$ cat src/rtl/wash_seq_ctrl.sv
// Wash sequencer: N agitation cycles of CW -> P1 -> CCW -> P2 with tick-based phase
// timing, hold/resume, abort and a one-clock done pulse on normal completion.
module wash_seq_ctrl #(
  parameter int         WIDTH  = 5,
  parameter int         CYC_W  = 4,
  parameter logic [1:0] M_STOP = 2'd0,
  parameter logic [1:0] M_CW   = 2'd1,
  parameter logic [1:0] M_CCW  = 2'd2
) (
  input  logic             clk,
  input  logic             rst_n,
  input  logic             tick,
  input  logic             start,
  input  logic             hold,
  input  logic             abort,
  input  logic [CYC_W-1:0] cfg_cycles,
  input  logic [WIDTH-1:0] cfg_cw,
  input  logic [WIDTH-1:0] cfg_ccw,
  input  logic [WIDTH-1:0] cfg_pause,
  output logic [1:0]       motor,
  output logic             busy,
  output logic             done,
  output logic [2:0]       phase,
  output logic [CYC_W-1:0] cycles_left
);

  // State encoding doubles as the phase output code.
  typedef enum logic [2:0] {
    S_IDLE = 3'd0,
    S_CW   = 3'd1,
    S_P1   = 3'd2,
    S_CCW  = 3'd3,
    S_P2   = 3'd4
  } state_t;

  state_t           state_q, state_d;
  logic [WIDTH-1:0] timer_q, timer_d;
  logic [CYC_W-1:0] cyc_q, cyc_d;
  logic [WIDTH-1:0] cw_q, cw_d, ccw_q, ccw_d, pause_q, pause_d;
  logic [1:0]       motor_q, motor_d;
  logic             busy_q, busy_d;
  logic             done_q, done_d;
  logic [WIDTH-1:0] len;
  logic             phase_end;
  logic             hold_stop;

  always_comb begin
    state_d   = state_q;
    timer_d   = timer_q;
    cyc_d     = cyc_q;
    cw_d      = cw_q;
    ccw_d     = ccw_q;
    pause_d   = pause_q;
    done_d    = 1'b0;
    hold_stop = 1'b0;

    case (state_q)
      S_P1, S_P2: len = pause_q;
      S_CCW:      len = ccw_q;
      default:    len = cw_q;
    endcase
    // A zero length behaves as a one-tick phase.
    phase_end = (len == '0) ? 1'b1 : (timer_q == len - WIDTH'(1));

    if (abort && state_q != S_IDLE) begin
      state_d = S_IDLE;
      timer_d = '0;
      cyc_d   = '0;
    end else if (state_q == S_IDLE) begin
      if (start) begin
        cw_d    = cfg_cw;
        ccw_d   = cfg_ccw;
        pause_d = cfg_pause;
        timer_d = '0;
        if (cfg_cycles != '0) begin
          state_d = S_CW;
          cyc_d   = cfg_cycles;
        end else begin
          done_d = 1'b1;
        end
      end
    end else if (hold) begin
      hold_stop = 1'b1;
    end else if (tick) begin
      if (phase_end) begin
        timer_d = '0;
        case (state_q)
          S_CW:  state_d = S_P1;
          S_P1:  state_d = S_CCW;
          S_CCW: state_d = S_P2;
          default: begin
            if (cyc_q > CYC_W'(1)) begin
              cyc_d   = cyc_q - CYC_W'(1);
              state_d = S_CW;
            end else begin
              cyc_d   = '0;
              state_d = S_IDLE;
              done_d  = 1'b1;
            end
          end
        endcase
      end else begin
        timer_d = timer_q + WIDTH'(1);
      end
    end

    case (state_d)
      S_CW:    motor_d = M_CW;
      S_CCW:   motor_d = M_CCW;
      default: motor_d = M_STOP;
    endcase
    if (hold_stop) motor_d = M_STOP;
    busy_d = (state_d != S_IDLE);
  end

  always_ff @(posedge clk) begin
    if (!rst_n) begin
      state_q <= S_IDLE;
      timer_q <= '0;
      cyc_q   <= '0;
      motor_q <= M_STOP;
      busy_q  <= 1'b0;
      done_q  <= 1'b0;
    end else begin
      state_q <= state_d;
      timer_q <= timer_d;
      cyc_q   <= cyc_d;
      motor_q <= motor_d;
      busy_q  <= busy_d;
      done_q  <= done_d;
    end
  end

  // Latched phase lengths are only read outside IDLE, so they need no reset.
  always_ff @(posedge clk) begin
    cw_q    <= cw_d;
    ccw_q   <= ccw_d;
    pause_q <= pause_d;
  end

  assign motor       = motor_q;
  assign busy        = busy_q;
  assign done        = done_q;
  assign phase       = state_q;
  assign cycles_left = cyc_q;

endmodule
$ cat config.mk
export PLATFORM = asap7
export DESIGN_NAME = wash_seq_ctrl
export DESIGN_NICKNAME = d
export VERILOG_FILES = /design/src/rtl/wash_seq_ctrl.sv
export SDC_FILE = /design/constraint.sdc
export NUM_CORES = 1
export LEC_CHECK = 0
export BUFFER_PORTS_ARGS = -buffer_cell BUFx2_ASAP7_75t_R
export CORE_MARGIN = 1
export CORE_UTILIZATION = 44
export CORNER = BC
export CTS_CLUSTER_SIZE = 24
export DETAILED_ROUTE_END_ITERATION = 8
export PLACE_DENSITY = 0.69
export REMOVE_ABC_BUFFERS = 1
export SYNTH_ARGS = -nofsm -noshare
export SYNTH_HDL_FRONTEND = slang
export SYNTH_SLANG_ARGS = --single-unit
$ cat constraint.sdc
# times in ps, capacitances in fF
create_clock -name clk -period 569 [get_ports clk]
set_input_delay 142.25 -clock clk [delete_from_list [all_inputs] [get_ports clk]]
set_output_delay 142.25 -clock clk [all_outputs]
set_load 0.5 [all_outputs]
# Word level (Yosys, flattened, before mapping)
# Index checks and enable logic that the tools add are counted.
# W data, S select, Z words.
# word_totals
ff_bits	31
latchBits	0
input_bits	25
mem_bits_ro	0
n_memories	0
mem_bits_rw	0
# classes
addsub	3
shift	0
order_cmp	1
bitwise_logic	2
n_eq_ne	11
mul	0
n_reduce_logical	15
n_mux	36
div	0
# ops
operator	count
$mux W4	8
$mux W5	5
$mux W3	7
$mux W1	13
$pmux W5 S2	1
$eq A3 B2 Y1 const B	3
$pmux W3 S3	1
$eq A3 B1 Y1 const B	2
$ne A2 B1 Y1 const B	3
$reduce_and A3 Y1	2
$reduce_and A6 Y1	1
$reduce_bool A3 Y1	2
$reduce_or A2 Y1	3
$add A5 B1 Y5 const B	1
$eq A5 B5 Y1	1
$logic_not A5 Y1	1
$sub A5 B1 Y5 const B	1
$gt A4 B1 Y1 const B	1
$pmux W2 S2	1
$reduce_bool A2 Y1	2
$reduce_bool A4 Y1	1
$sub A4 B1 Y4 const B	1
$eq A3 B3 Y1 const B	1
$logic_not A3 Y1	1
4 further kinds	5

# Logic depth before layout (Yosys ltp)
# Gate-level depths: netlist of the first run.
# depth
ltp_word	13
ltp_mapped	12
ltp_nobuf	9

# Least setup slack after synthesis of the first run
# Ideal clock, no wire load.
# synth_timing
path_type	reg2reg
from	register state_q[1] (netlist: phase[1])
to	register cyc_q[3] (netlist: cycles_left[3])
stages_incl_launch_ff	12
setup_slack_ps	285.2
path_buffers	2
t_arrival_ps	268.8
setup_time_ps	15.0
path_cell_list	DFFHQNx1 > BUFx6f > XNOR2x1 > OA33x2 > OA211x2 > OR5x1 > AND3x2 > AOI211x1 > OA211x2 > BUFx3 > AND3x1 > OA21x2
# synth_between
elab_chain_cells	8
# synth_lines
element	line_no	source
start, declared	36	state_t state_q, state_d;
start signal, assigned	125	state_q <= state_d;
$eq A3 B2 Y1 / $eq A3 B3 Y1 (equally long branches)	57, 87	
$reduce_or A2 Y1	57	case (state_q)
$pmux W5 S2	57	
$sub A5 B1 Y5	63	phase_end = (len == '0) ? 1'b1 : (timer_q == len - WIDTH'(1));
$eq A5 B5 Y1	63	
$mux W1	63	
$reduce_bool A2 Y1 (no source line)	n/a	
$reduce_and A6 Y1 (no source line)	n/a	
end signal, assigned	127	cyc_q <= cyc_d;
end, declared	38	logic [CYC_W-1:0] cyc_q, cyc_d;
# Several ways; a longest one is shown, not always the timed one.
# A chain may end at the register's enable or synchronous reset.

# Final worst setup path of the first run
# layout_timing
from	register state_q[2] (netlist: phase[2])
to	register timer_q[3]
# layout_between
elab_chain_cells	10
# layout_lines
element	line_no	source
$eq A3 B2 Y1 / $eq A3 B3 Y1 (equally long branches)	57	
$reduce_or A2 Y1	57	
$pmux W5 S2	57	
$sub A5 B1 Y5	63	
$eq A5 B5 Y1	63	
$mux W1	63	
$mux W5	85	if (phase_end) begin
$mux W5	84	end else if (tick) begin
$mux W5	82	end else if (hold) begin
$mux W5	69	end else if (state_q == S_IDLE) begin
end signal, assigned	126	timer_q <= timer_d;
end, declared	37	logic [WIDTH-1:0] timer_q, timer_d;
# Several ways; a longest one is shown, not always the timed one. The select of a mux whose other input is x is not followed.

==> results by stage, run 1 <==
Cells and area:
- The final net count is 290.
- The final antenna diode count is 0.
- Compared with the post-synthesis result, the final layout area differs by 12.7%.
- The post-route netlist has 41.0% of its cells at a drive strength greater than 1.
- The number of filler cells placed in the layout is 380.
- The top cell types in the final layout, fill and taps aside, are BUFx2_ASAP7_75t_R, DFFHQNx1_ASAP7_75t_R, INVx1_ASAP7_75t_R, AO21x1_ASAP7_75t_R, NOR2x1_ASAP7_75t_R.
- Leaving out fill and tap cells, the most frequent cell in the layout is BUFx2_ASAP7_75t_R.

Timing:
- The worst-case clock skew is 2.94 ps.
- For the pin with the worst max-slew slack, the measured transition is 117 ps.
- The number of slew-limit violations in the final report is 0.
- The final hold violation count is 0.
- Setup repair after global routing left no endpoint under its margin.
- The final clock period utilization by the worst path is 58.6%.
- The final number of setup-violating endpoints is 0.
- Adding up every negative setup slack in the final design gives 0 ps.
- Setup slack on the critical path of the routed design comes to 236 ps.
- The highest clock rate is between 3000 and 4000 MHz.
- The post-route minimum period is 333 ps.
- In this run the tightest slew margin relative to its limit is 63.3%.

Worst setup path:
- The largest single stage delay on the critical path is 87 ps.
- The arrival time of the worst setup path is 363 ps.
- The critical path is of the reg -> reg type.
- The worst register-to-register path begins at phase[2].
- The critical path capture point type is a flip-flop.
- For this design, the slowest cell found on the critical path is DFFHQNx1_ASAP7_75t_R.
- The most repeated library cell on the critical path is AND2x2_ASAP7_75t_R.
- In this run the worst path has a maximum fanout of 33.
- Data on the critical path is required at its endpoint by 599 ps.
- The worst-case register-to-register setup slack is 236 ps.
- The end of the worst register-to-register path is timer_q[3].
- STA classifies the critical path startpoint as a flip-flop.
- For the worst flop-to-flop path, the logic depth is 7.
- The signal on the critical path passes through AND3x1 -> AND2x2 -> AOI21x1 -> OR3x1 -> OR2x2 -> XNOR2x2 -> AND2x2.

Floorplan:
- The area of the placeable core is 66.5 um2.
- The die width is 10.3 um.
- The floorplan has 30 rows.
- 36 I/O pins were placed.
- The initial standard-cell utilization of the core is 45.1%.
- In this run the vertical extent of the chip is 10.3 um.
- The full die area is 105 um2.

Logic synthesis:
- After synthesis, the share of flip-flops with an asynchronous set or reset is 0%.
- The post-synthesis cell area is about 30 um2.
- The number of instances in the synthesized netlist is around 230.
- For this run, the number of Yosys warnings is 1.
- In the synthesized netlist the dominant register cell turns out to be DFFHQNx1_ASAP7_75t_R.
- The fraction of the yosys area taken by sequential cells is a little under a third.
- The number of distinct library cell variants in the gate-level netlist after synthesis is 42.
- Synthesis inferred 31 register bits.
- The mean cell area of the mapped netlist is 0.128 um2.

GRT:
- For this run, global-route usage on M3 was measured as 13.3%.
- The M2 track demand over resource is 14.0%.
- The number of global-route vias before repair is between 2,000 and 2,500.
- The most crowded layer after global routing is M2.
- Global routing consumed, on the M4 layer, 2.87% of the routing resources.
- The total overflow reported by the global router is 0.
- Global routing used 6.60% of the available tracks across all layers.
- The largest net degree at the start of global routing is 34.
- The first global-routing pass estimated 866 um of wire.

Placed design:
- Detailed placement ended at an HPWL of 415 um.
- The congestion estimate from routability-driven global placement came to 0.525.
- The number of port buffers is 35.
- The worst setup slack before clock tree synthesis is 235 ps.

Clock network:
- The maximum level of the CTS H-tree is 2.
- The total number of clock tree sinks is 31.
- Post-CTS repair changed the size of 0 cells.
- The clock-pin transition on the worst setup and hold timing paths is around 22 ps.
- The library cell used as clock root buffer is BUFx2_ASAP7_75t_R.
- No sink is reached through more buffers than the 2 on the longest clock path.
- The CTS tree is done.
- At the later pin of the worst-skew pair, clock insertion delay measures 37 ps.
- The number of CTS-inserted buffers is 5.
- In this run, post-CTS hold repair placed 0 buffers.
- In this run the post-CTS setup repair buffer count came out at 0.

Drt:
- After detailed routing, the average wire length per cell comes to 1.65 um.
- The first TritonRoute pass finished after 4 iterations.
- In the routed design, unresolved DRC markers number 0.
- The via density per instance is around 6.7.
- The violation count after the first detailed-routing iteration is 70.
- The number of vias in the routed layout is 2,181.
- The count of nets left with antenna violations once routing finished came out at 0.
- The routed wire length is around 540 um.

Power:
- The total power per unit cell area is 6770 nW/um2.
- Summed over all cells, the static leakage comes to 19.4 nW.
- The design draws 0.229 mW.
- The worst voltage drop across the vdd grid is 1.64 mV.

Hold path:
- The cell count of the worst hold path is 2.
- The start point of the worst min-delay path is pause_q[4].
- For hold timing, the worst endpoint is pause_q[4].
- The type of the most critical hold path is reg -> reg.

Job:
- Across the run, the number of max-cap violations was 0.

Status:
- The run finished with clean final reports.
[cell usage after synthesis (4+ instances only)]
library cell	instances	share of area [%]
NOR2x1_ASAP7_75t_R	22	6.4
OR3x2_ASAP7_75t_R	4	1.4
OA21x2_ASAP7_75t_R	10	3.4
OA211x2_ASAP7_75t_R	12	4.7
AO221x1_ASAP7_75t_R	5	2.4
INVx1_ASAP7_75t_R	26	3.8
XNOR2x2_ASAP7_75t_R	4	2.1
AO21x1_ASAP7_75t_R	23	6.7
OR5x1_ASAP7_75t_R	4	1.6
BUFx2_ASAP7_75t_R	5	1.2
AOI21x1_ASAP7_75t_R	6	2.3
DFFHQNx1_ASAP7_75t_R	31	30
AND2x2_ASAP7_75t_R	10	2.9
NAND2x1_ASAP7_75t_R	6	1.8
AO211x2_ASAP7_75t_R	5	3.9
AND3x1_ASAP7_75t_R	11	3.2
OR3x1_ASAP7_75t_R	5	1.5
[routing by layer]
| layer | wire (um) | vias up | part of all wire, % |
|---|---|---|---|
| M1 | - | 905 | - |
| M2 | 207 | 1156 | 38 |
| M3 | 264 | 103 | 49 |
| M4 | 51 | 17 | 9.5 |
| M5 | 15 | 0 | 2.8 |
| M6 | 0 | 0 | 0 |
| M7 | 0 | - | 0 |
[worst max-delay path: cells and delay by family (launching register included)]
kind	cells	cell delay, ps
flops	1	87
compound gates	1	20
xor+xnor	1	21
simple gates	5	188
[stage by stage]
step / std cells / cell area [um2] / hold WS, ps / util [%]
after floorplan: 223 / 28.7 / 47.1 / -
after global placement: 318 / 33.0 / 48.8 / 49.7
after detailed placement: 318 / 33.0 / 49.0 / 49.7
after CTS: 326 / 33.8 / 49.9 / 50.8
after global routing: 326 / 33.8 / 51.1 / 50.8
final: 326 / 33.8 / 49.6 / 50.8
[final cells by class]
class	instances	area (um2)	share of cell area, %
Multi-Input combinational cell	163	18.4	54.4
Sequential cell	31	9.04	26.8
Timing Repair Buffer	35	2.55	7.56
Tap cell	60	1.75	5.18
Inverter	29	1.33	3.93
Clock buffer	8	0.744	2.20
[worst max-delay path by stage]
stage	cells after the start	slack, ps	from	to
5_1_grt	7	225	phase[2]	timer_q[3]
4_1_cts	7	235	phase[2]	timer_q[3]
2_1_floorplan	9	252	phase[1]	motor[1]
3_3_place_gp	7	234	phase[2]	timer_q[3]
6_report	7	236	phase[2]	timer_q[3]
3_5_place_dp	7	235	phase[2]	timer_q[3]
[state kept, by name, summed over array words and instances, names as in the netlist, 2 cells and up]
register	flops
pause_q	5
ccw_q	5
motor	2
cycles_left	4
cw_q	5
phase	3
timer_q	5
[power by group]
part | total (mW) | leakage, nW | internal (mW) | switching [mW]
logic | 0.0677 | 13.9 | 0.0356 | 0.0321
registers | 0.105 | 4.94 | 0.0946 | 0.0102
clock network | 0.0562 | 0.533 | 0.0281 | 0.0282
total | 0.229 | 19.4 | 0.158 | 0.0704
[cell families (layout without fill, tap and decap cells)]
logic type / Yosys count / in the layout / synth area share, %
compound gates: 83 / 83 / 34.3
buf+inv: 40 / 72 / 8.56
xor+xnor: 6 / 6 / 3.26
flops: 31 / 31 / 30.2
simple gates: 74 / 74 / 23.7
Power figures use the tool's default switching activity.
==> inputs of run 2 (changes only) <==
clock period = 310 ps   (was 569 ps; I/O delays follow)
==> run 2 against run 1 <==
  * Routed wire length is 0.37% lower
  * Critical endpoint is now cycles_left[3]
  * Clock-buffer cell count stayed put
  * Total power is 81% higher
  * Sequential power is 82% higher
  * Register-to-register slack worse by 220 ps
  * Critical path depth is 3 higher
  * First-iteration DRC count is 5.7% higher
==> results by stage, run 2 (synthesis results as in run 1) <==
Worst setup path:
- The critical path capture point type is a flip-flop (unchanged).
- The critical path data required time came to 341 ps (was 599 ps).
- The category of cells accounting for the largest share of critical-path delay is compound AO/OA/AOI/OAI gates (was simple AND/OR/NAND/NOR gates).
- The arrival time of the worst setup path is 327 ps (was 363 ps).
- The depth of the worst register-to-register path is 10 (was 7).
- The end of the worst register-to-register path is cycles_left[3] (was timer_q[3]).
- The critical path's largest stage delay is 41 ps (was 87 ps).
- The largest fanout on the critical path was 17 (was 33).
- The worst path buffer plus inverter count is 1 (was 0).
- The kind of critical path was reg -> reg (unchanged).
- The nature of the critical path startpoint is a flip-flop (unchanged).
- The library cell contributing the largest single delay on the critical path is DFFHQNx1_ASAP7_75t_R (unchanged).
- The launch point of the worst reg-to-reg path is phase[1] (was phase[2]).
- Cells along the critical path: BUFx6f -> NOR2x1 -> AO221x1 -> AOI211x1 -> OR5x1 -> OA211x2 -> AOI211x1 -> OA211x2 -> AND3x1 -> OA21x2 (was AND3x1 -> AND2x2 -> AOI21x1 -> OR3x1 -> OR2x2 -> XNOR2x2 -> AND2x2).
- The worst-case register-to-register setup slack was 13 ps (was 236 ps).

Clock network:
- The number of CTS-inserted buffers is 5 (unchanged).
- The number of buffers between clock root and the deepest sink is 2 (unchanged).
- The number of resized instances in the post-cts repair step was 0 (unchanged).
- The post-CTS setup-driven buffer insertion count came to 0 (unchanged).
- The library cell used as clock root buffer is BUFx2_ASAP7_75t_R (unchanged).
- The total number of clock tree sinks came to 31 (unchanged).
- The clock latency on the worst-skew pair is 37 ps (about the same).
- The CTS tree is done (unchanged).
- The clock-pin transition on the worst setup and hold timing paths is 23 ps (was 22 ps).
- The maximum level of the CTS H-tree is 2 (unchanged).
- The number of buffers inserted by hold repair at cts was 0 (unchanged).

Hold path:
- The cell count of the worst hold path was 2 (unchanged).
- The hold path endpoint is pause_q[4] (unchanged).
- The start point of the worst min-delay path is pause_q[4] (unchanged).
- The type of the most critical hold path is reg -> reg (unchanged).

Floorplan:
- The die width was 10.3 um (unchanged).
- The initial standard-cell utilization of the core is 45.1% (unchanged).
- The overall die height is 10.3 um (unchanged).
- The area of the placeable core came to 66.5 um2 (unchanged).
- The site row count came to 30 (unchanged).
- The full die area is 105 um2 (unchanged).
- The top-level I/O count is 36 (unchanged).

Cells and area:
- Highest-count cells in the layout ignoring fill and taps: BUFx2_ASAP7_75t_R, DFFHQNx1_ASAP7_75t_R, INVx1_ASAP7_75t_R, AO21x1_ASAP7_75t_R, NOR2x1_ASAP7_75t_R (unchanged).
- The final net count is 297 (was 290).
- The most common cell after layout, fill and taps aside is BUFx2_ASAP7_75t_R (unchanged).
- The final antenna diode count is 0 (unchanged).
- The proportion of layout cells with a drive suffix above 1 is 42.5% (was 41.0%).
- The layout overhead on the synthesized area is 14.9% (was 12.7%).
- The filler-free cell count of the finished design is 333 (was 326).

Drt:
- The residual antenna-violating net count after detailed routing was 0 (unchanged).
- The wire length per cell after detailed routing is 1.61 um (was 1.65 um).
- The violation count after the first detailed-routing iteration is 74 (was 70).
- The number of vias in the routed layout is 2,200 (was 2,181).
- The remaining routing DRC violations is 0 (unchanged).
- The routed wire length is 537 um (was 539 um).
- The via density per instance is 6.61 (was 6.69).
- The detailed-router iteration count before antenna repair is 2 (was 4).

Timing:
- The transition time at the pin with the least slew margin is 77.7 ps (was 117 ps).
- The post-route minimum period came to 297 ps (was 333 ps).
- Setup repair after global routing missed its margin: false (unchanged).
- The number of slew-limit violations in the final report is 0 (unchanged).
- The worst relative slew slack was 75.7% (was 63.3%).
- The final hold violation count is 0 (unchanged).
- The worst-case clock skew is 2.99 ps (was 2.94 ps).
- The final-layout worst hold slack is 49.8 ps (was 49.6 ps).
- The final number of setup-violating endpoints is 0 (unchanged).
- The highest clock rate came to 3370 MHz (was 3000 MHz).
- The final clock period utilization by the worst path came to 95.7% (was 58.6%).

Power:
- The worst voltage drop across the vdd grid is 2.17 mV (was 1.64 mV).
- The switching part of the total is 31.7% (was 30.8%).
- The portion of total power attributed to sequential cells is 46.1% (was 45.8%).
- The combinational group share of total power was 31.2% (was 29.6%).
- The net switching power of the design came to 0.131 mW (was 0.0704 mW).
- The leakage dissipation is 20.3 nW (was 19.4 nW).
- The clock share of power came to 22.8% (was 24.6%).
- The cell-internal power is 0.282 mW (was 0.158 mW).
- The total power per unit cell area was 12,000 nW/um2 (was 6770 nW/um2).

Status:
- Result of the run: completed (unchanged).

GRT:
- The largest net degree at the start of global routing is 31 (was 34).
- The number of global-route vias before repair is 2,057 (was 2,029).
- The total overflow reported by the global router came to 0 (unchanged).
- The overall routing resource usage was 6.59% (was 6.60%).
- The global-route wire length before repair is 888 um (was 866 um).

Placed design:
- The number of port buffers is 35 (unchanged).
- The cell total after placement is 325 (was 318).
- The half-perimeter wire length after detailed placement was 429 um (was 415 um).
- The routability-driven placement congestion ratio is 0.537 (was 0.525).

Job:
- The number of max-capacitance violations reported is 0 (unchanged).
[run 2: power by group through the flow]
stage	logic [mW]	clock network [mW]	registers, mW
4_1_cts	0.129	0.0949	0.191
6_report	0.129	0.0942	0.191
5_1_grt	0.135	0.100	0.192
2_1_floorplan	0.104	0	0.195
3_3_place_gp	0.128	0	0.197
3_5_place_dp	0.129	0	0.196
[run 2: layer usage]
metal / wire length [um] / GRT usage (%) / vias to the layer above
M1: - / - / 919
M2: 203 / 13.8 / 1156
M3: 265 / 13.5 / 106
M4: 56 / 3.07 / 19
M5: 12 / 1.66 / 0
M6: 0 / 0 / 0
M7: 0 / 0 / -
[run 2: area by class of cell]
| type | instances | area, um2 |
|---|---|---|
| fillers | 372 | 32.1 |
| inverters | 29 | 1.33 |
| clock buffers | 8 | 0.671 |
| multi-input cells | 163 | 18.4 |
| flip-flops and latches | 31 | 9.04 |
| repair buffers | 42 | 3.28 |
| well taps | 60 | 1.75 |
[run 2: worst max-delay path by stage]
stage,startpoint,endpoint,slack [ps],cells past startpoint
after floorplan,phase[1],motor[1],-7,9
after global placement,phase[2],motor[1],14,9
after detailed placement,phase[2],motor[1],11,9
after CTS,phase[2],motor[1],14,9
after global routing,phase[1],cycles_left[3],4,10
final,phase[1],cycles_left[3],13,10
[run 2: per-stage QoR]
step	total power, mW	setup TNS, ps	worst slack [ps]	utilization [%]	cell area (um2)
2_1_floorplan	0.299	-15.5	-7.35	-	28.7
3_3_place_gp	0.325	0	14.1	50.8	33.8
3_5_place_dp	0.325	0	11.2	50.8	33.8
4_1_cts	0.415	0	13.9	51.8	34.4
5_1_grt	0.427	0	4.18	51.8	34.4
6_report	0.414	0	13.4	51.8	34.4
[run 2: tightest hold or removal path, stage by stage, from the launching register on]
cell,delay (ps)
DFFHQNx1_ASAP7_75t_R,40
NOR2x1_ASAP7_75t_R,10
AO21x1_ASAP7_75t_R,13
==> inputs of run 3 (changes only) <==
ABC_AREA = 1   (was not set)
CAP_MARGIN = 40   (was not set)
SETUP_SLACK_MARGIN = 15.0   (was not set)
==> run 3 against run 2 <==
  * Routed wire length fell by 0.93%
  * Non-clock buffer count up 11
  * Synthesized cell count increased by 9.4%
  * Cell count is 11% higher
  * Total power up 36%
  * Critical path type unchanged
  * Fmax up 1.8%
==> results by stage, run 3 <==
Status:
- Result of the run: completed (unchanged).

Logic synthesis:
- The warning count from the yosys run is 1 (unchanged).
- The number of register bits inferred by synthesis is 31 (unchanged).
- The leading area contributor after synthesis is DFFHQNx1_ASAP7_75t_R (unchanged).
- The fraction of the yosys area taken by sequential cells came to 29.0% (was 30.2%).
- The share of flip-flops with an asynchronous set or reset came to 0% (unchanged).
- The most used flip-flop cell after synthesis is DFFHQNx1_ASAP7_75t_R (unchanged).
- Dominant cells by area after synthesis: DFFHQNx1_ASAP7_75t_R, NOR2x1_ASAP7_75t_R, OAI21x1_ASAP7_75t_R, AOI21x1_ASAP7_75t_R, AO21x1_ASAP7_75t_R (was DFFHQNx1_ASAP7_75t_R, AO21x1_ASAP7_75t_R, NOR2x1_ASAP7_75t_R, OA211x2_ASAP7_75t_R, AO211x2_ASAP7_75t_R).
- The mean cell area of the mapped netlist is 0.122 um2 (was 0.128 um2).
- The portion of synthesized cell area occupied by the leading cell type was 29.0% (was 30.2%).
- The number of instances in the synthesized netlist came to 256 (was 234).
- The post-synthesis cell area is 31.2 um2 (was 30.0 um2).
- Most frequent cells after synthesis: NOR2x1_ASAP7_75t_R, INVx1_ASAP7_75t_R, DFFHQNx1_ASAP7_75t_R (was DFFHQNx1_ASAP7_75t_R, INVx1_ASAP7_75t_R, AO21x1_ASAP7_75t_R).
- The number of distinct library cell variants in the gate-level netlist after synthesis is 27 (was 42).
- The dominant cell by count in the synthesized netlist is NOR2x1_ASAP7_75t_R (was DFFHQNx1_ASAP7_75t_R).

Clock network:
- The number of buffers between clock root and the deepest sink was 2 (unchanged).
- The number of buffers inserted by hold repair at cts is 0 (unchanged).
- The clock latency on the worst-skew pair is 38 ps (was 37 ps).
- The maximum level of the CTS H-tree was 2 (unchanged).
- The number of CTS-inserted buffers is 5 (unchanged).
- The total number of clock tree sinks was 31 (unchanged).
- The clock-pin transition on the worst setup and hold timing paths is 22 ps (was 23 ps).
- The library cell used as clock root buffer is BUFx2_ASAP7_75t_R (unchanged).
- The CTS tree is done (unchanged).

Worst setup path:
- The largest fanout on the critical path is 6 (was 17).
- The critical path capture point type is a flip-flop (unchanged).
- The nature of the critical path startpoint was a flip-flop (unchanged).
- The kind of critical path is reg -> reg (unchanged).
- The arrival time of the worst setup path was 320 ps (was 327 ps).
- The critical path data required time is 339 ps (was 341 ps).

Timing:
- The worst-case clock skew is 3.74 ps (was 2.99 ps).
- Setup repair after global routing missed its margin: true (was false).
- The highest clock rate is 3430 MHz (was 3370 MHz).
- The post-route minimum period is 291 ps (was 297 ps).
- The transition time at the pin with the least slew margin is 51.4 ps (was 77.7 ps).
- The number of slew-limit violations in the final report is 0 (unchanged).
- The final clock period utilization by the worst path is 93.9% (was 95.7%).
- The worst relative slew slack is 83.9% (was 75.7%).
- The setup TNS came to 0 ps (unchanged).
- The final number of setup-violating endpoints came to 0 (unchanged).
- The final hold violation count was 0 (unchanged).

Drt:
- The routed wire length is 532 um (was 537 um).
- The detailed-router iteration count before antenna repair is 2 (unchanged).
- The remaining routing DRC violations was 0 (unchanged).
- The wire length per cell after detailed routing came to 1.45 um (was 1.61 um).
- The number of vias in the routed layout is 2,138 (was 2,200).
- The violation count after the first detailed-routing iteration came to 16 (was 74).
- The via density per instance is 5.81 (was 6.61).
- The residual antenna-violating net count after detailed routing came to 0 (unchanged).

Floorplan:
- The site row count was 30 (unchanged).
- The initial standard-cell utilization of the core is 46.0% (was 45.1%).
- The full die area is 109 um2 (was 105 um2).
- The top-level I/O count is 36 (unchanged).
- The overall die height was 10.4 um (was 10.3 um).
- The area of the placeable core was 67.8 um2 (was 66.5 um2).
- The die width is 10.4 um (was 10.3 um).

Hold path:
- The type of the most critical hold path is reg -> reg (unchanged).

GRT:
- The global-route wire length before repair came to 874 um (was 888 um).
- The largest net degree at the start of global routing came to 17 (was 31).
- The total overflow reported by the global router was 0 (unchanged).
- The number of global-route vias before repair was 2,023 (was 2,057).
- The overall routing resource usage is 6.24% (was 6.59%).

Power:
- The worst voltage drop across the vdd grid is 2.99 mV (was 2.17 mV).
- The total power per unit cell area is 15,100 nW/um2 (was 12,000 nW/um2).
- The leakage dissipation is 23.6 nW (was 20.3 nW).

Cells and area:
- The share of the core filled with cells is 55.1% (was 51.8%).
- The proportion of layout cells with a drive suffix above 1 is 35.4% (was 42.5%).
- The summed area of non-filler cells in the final layout was 37.3 um2 (was 34.4 um2).
- The layout overhead on the synthesized area is 19.7% (was 14.9%).
- The final net count came to 333 (was 297).
- The most common cell after layout, fill and taps aside is BUFx2_ASAP7_75t_R (unchanged).
- The final antenna diode count is 0 (unchanged).
- Highest-count cells in the layout ignoring fill and taps: BUFx2_ASAP7_75t_R, NOR2x1_ASAP7_75t_R, INVx1_ASAP7_75t_R, DFFHQNx1_ASAP7_75t_R, AO21x1_ASAP7_75t_R (was BUFx2_ASAP7_75t_R, DFFHQNx1_ASAP7_75t_R, INVx1_ASAP7_75t_R, AO21x1_ASAP7_75t_R, NOR2x1_ASAP7_75t_R).

Job:
- The number of max-capacitance violations reported is 0 (unchanged).

Placed design:
- The half-perimeter wire length after detailed placement is 449 um (was 429 um).
- The cell area after placement came to 35.5 um2 (was 33.8 um2).
- The routability-driven placement congestion ratio is 0.540 (was 0.537).
- The number of port buffers is 35 (unchanged).
==> run 3: cell count changes after synthesis, sizes merged, moves of 5 or more <==
cell / delta
INV: +14
NAND2: +17
NOR2: +16
OR3: -9
OA211: -12
AOI21: +10
AO211: -5
NAND3: +10
OAI21: +16
AO21: -5
OA21: -6
==> run 3: per-layer routing <==
metal  wire length, um  vias to the layer above  part of all wire, %  global-route usage (%)
M6                   0                        0                    0                       0
M2                 224                     1108                   42                    13.8
M7                   0                        -                    0                       0
M4                  35                       22                  6.6                    2.51
M5                  21                        0                  3.9                    2.34
M1                   -                      925                    -                       -
M3                 251                       83                   47                    11.9
==> run 3: power by group <==
group          switching (mW)  total, mW  internal (mW)  leakage [nW]
clock                  0.0506      0.102         0.0511         0.533
sequential             0.0173      0.202          0.184          4.99
combinational           0.149      0.261          0.111          18.1
total                   0.217      0.564          0.347          23.6
==> run 3: path summary, 6_finish.rpt <==
path | start | endpoint | slack (ps) | cells after the start
max | phase[1] | phase[2] | 19 | 15
min | cycles_left[3] | cycles_left[3] | 40 | 1
max reg2reg | phase[1] | phase[2] | 19 | 15
min reg2reg | cycles_left[3] | cycles_left[3] | 40 | 1
==> run 3: layout make-up <==
class | instances | area, um2
inverter | 43 | 2.13
timing repair buffer | 53 | 4.36
tap | 60 | 1.75
clock buffer | 7 | 0.714
multi-input combinational | 174 | 19.3
sequential | 31 | 9.05
fill | 391 | 30.5
==> run 3: kinds of logic (layout without fill, tap and decap cells) <==
family	after synthesis	after routing	synth area share (%)
flip-flops	31	31	29.0
AO/OA/AOI/OAI	64	64	22.0
XOR/XNOR	6	6	3.09
AND/OR/NAND/NOR	104	104	36.7
buffers and inverters	51	103	9.26
==> run 3: worst max-delay path, cell delays in order (launching register included) <==
cell and delay (ps):
DFFHQNx1_ASAP7_75t_R 41, BUFx6f_ASAP7_75t_R 18, NOR2x2_ASAP7_75t_R 17, NAND2x2_ASAP7_75t_R 19
INVx2_ASAP7_75t_R 13, NAND2x1_ASAP7_75t_R 11, AND3x4_ASAP7_75t_R 23, INVx2_ASAP7_75t_R 9
OAI21x1_ASAP7_75t_R 13, XOR2x2_ASAP7_75t_R 29, NAND2x1_ASAP7_75t_R 8, OAI21x1_ASAP7_75t_R 15
BUFx3_ASAP7_75t_R 18, NAND3x1_ASAP7_75t_R 8, AOI21x1_ASAP7_75t_R 13, AND2x2_ASAP7_75t_R 18
==> run 3: timing repair <==
item                                   CTS  global route
cloned                                   0             0
setup buffers                            1             9
gates resized for setup                  1             5
setup endpoints to repair                9            11
pin swaps                                0            14
endpoints found under the hold margin    0             0
==> run 3: through the flow <==
step                cells  setup slack [ps]  total power [mW]  hold slack [ps]
floorplan             248             -14.6             0.414             37.0
detailed placement    351              6.85             0.453             39.5
global placement      351              9.64             0.452             39.0
global route          368              7.57             0.583             42.5
CTS                   359              17.4             0.551             40.4
finish                368              18.8             0.564             40.5
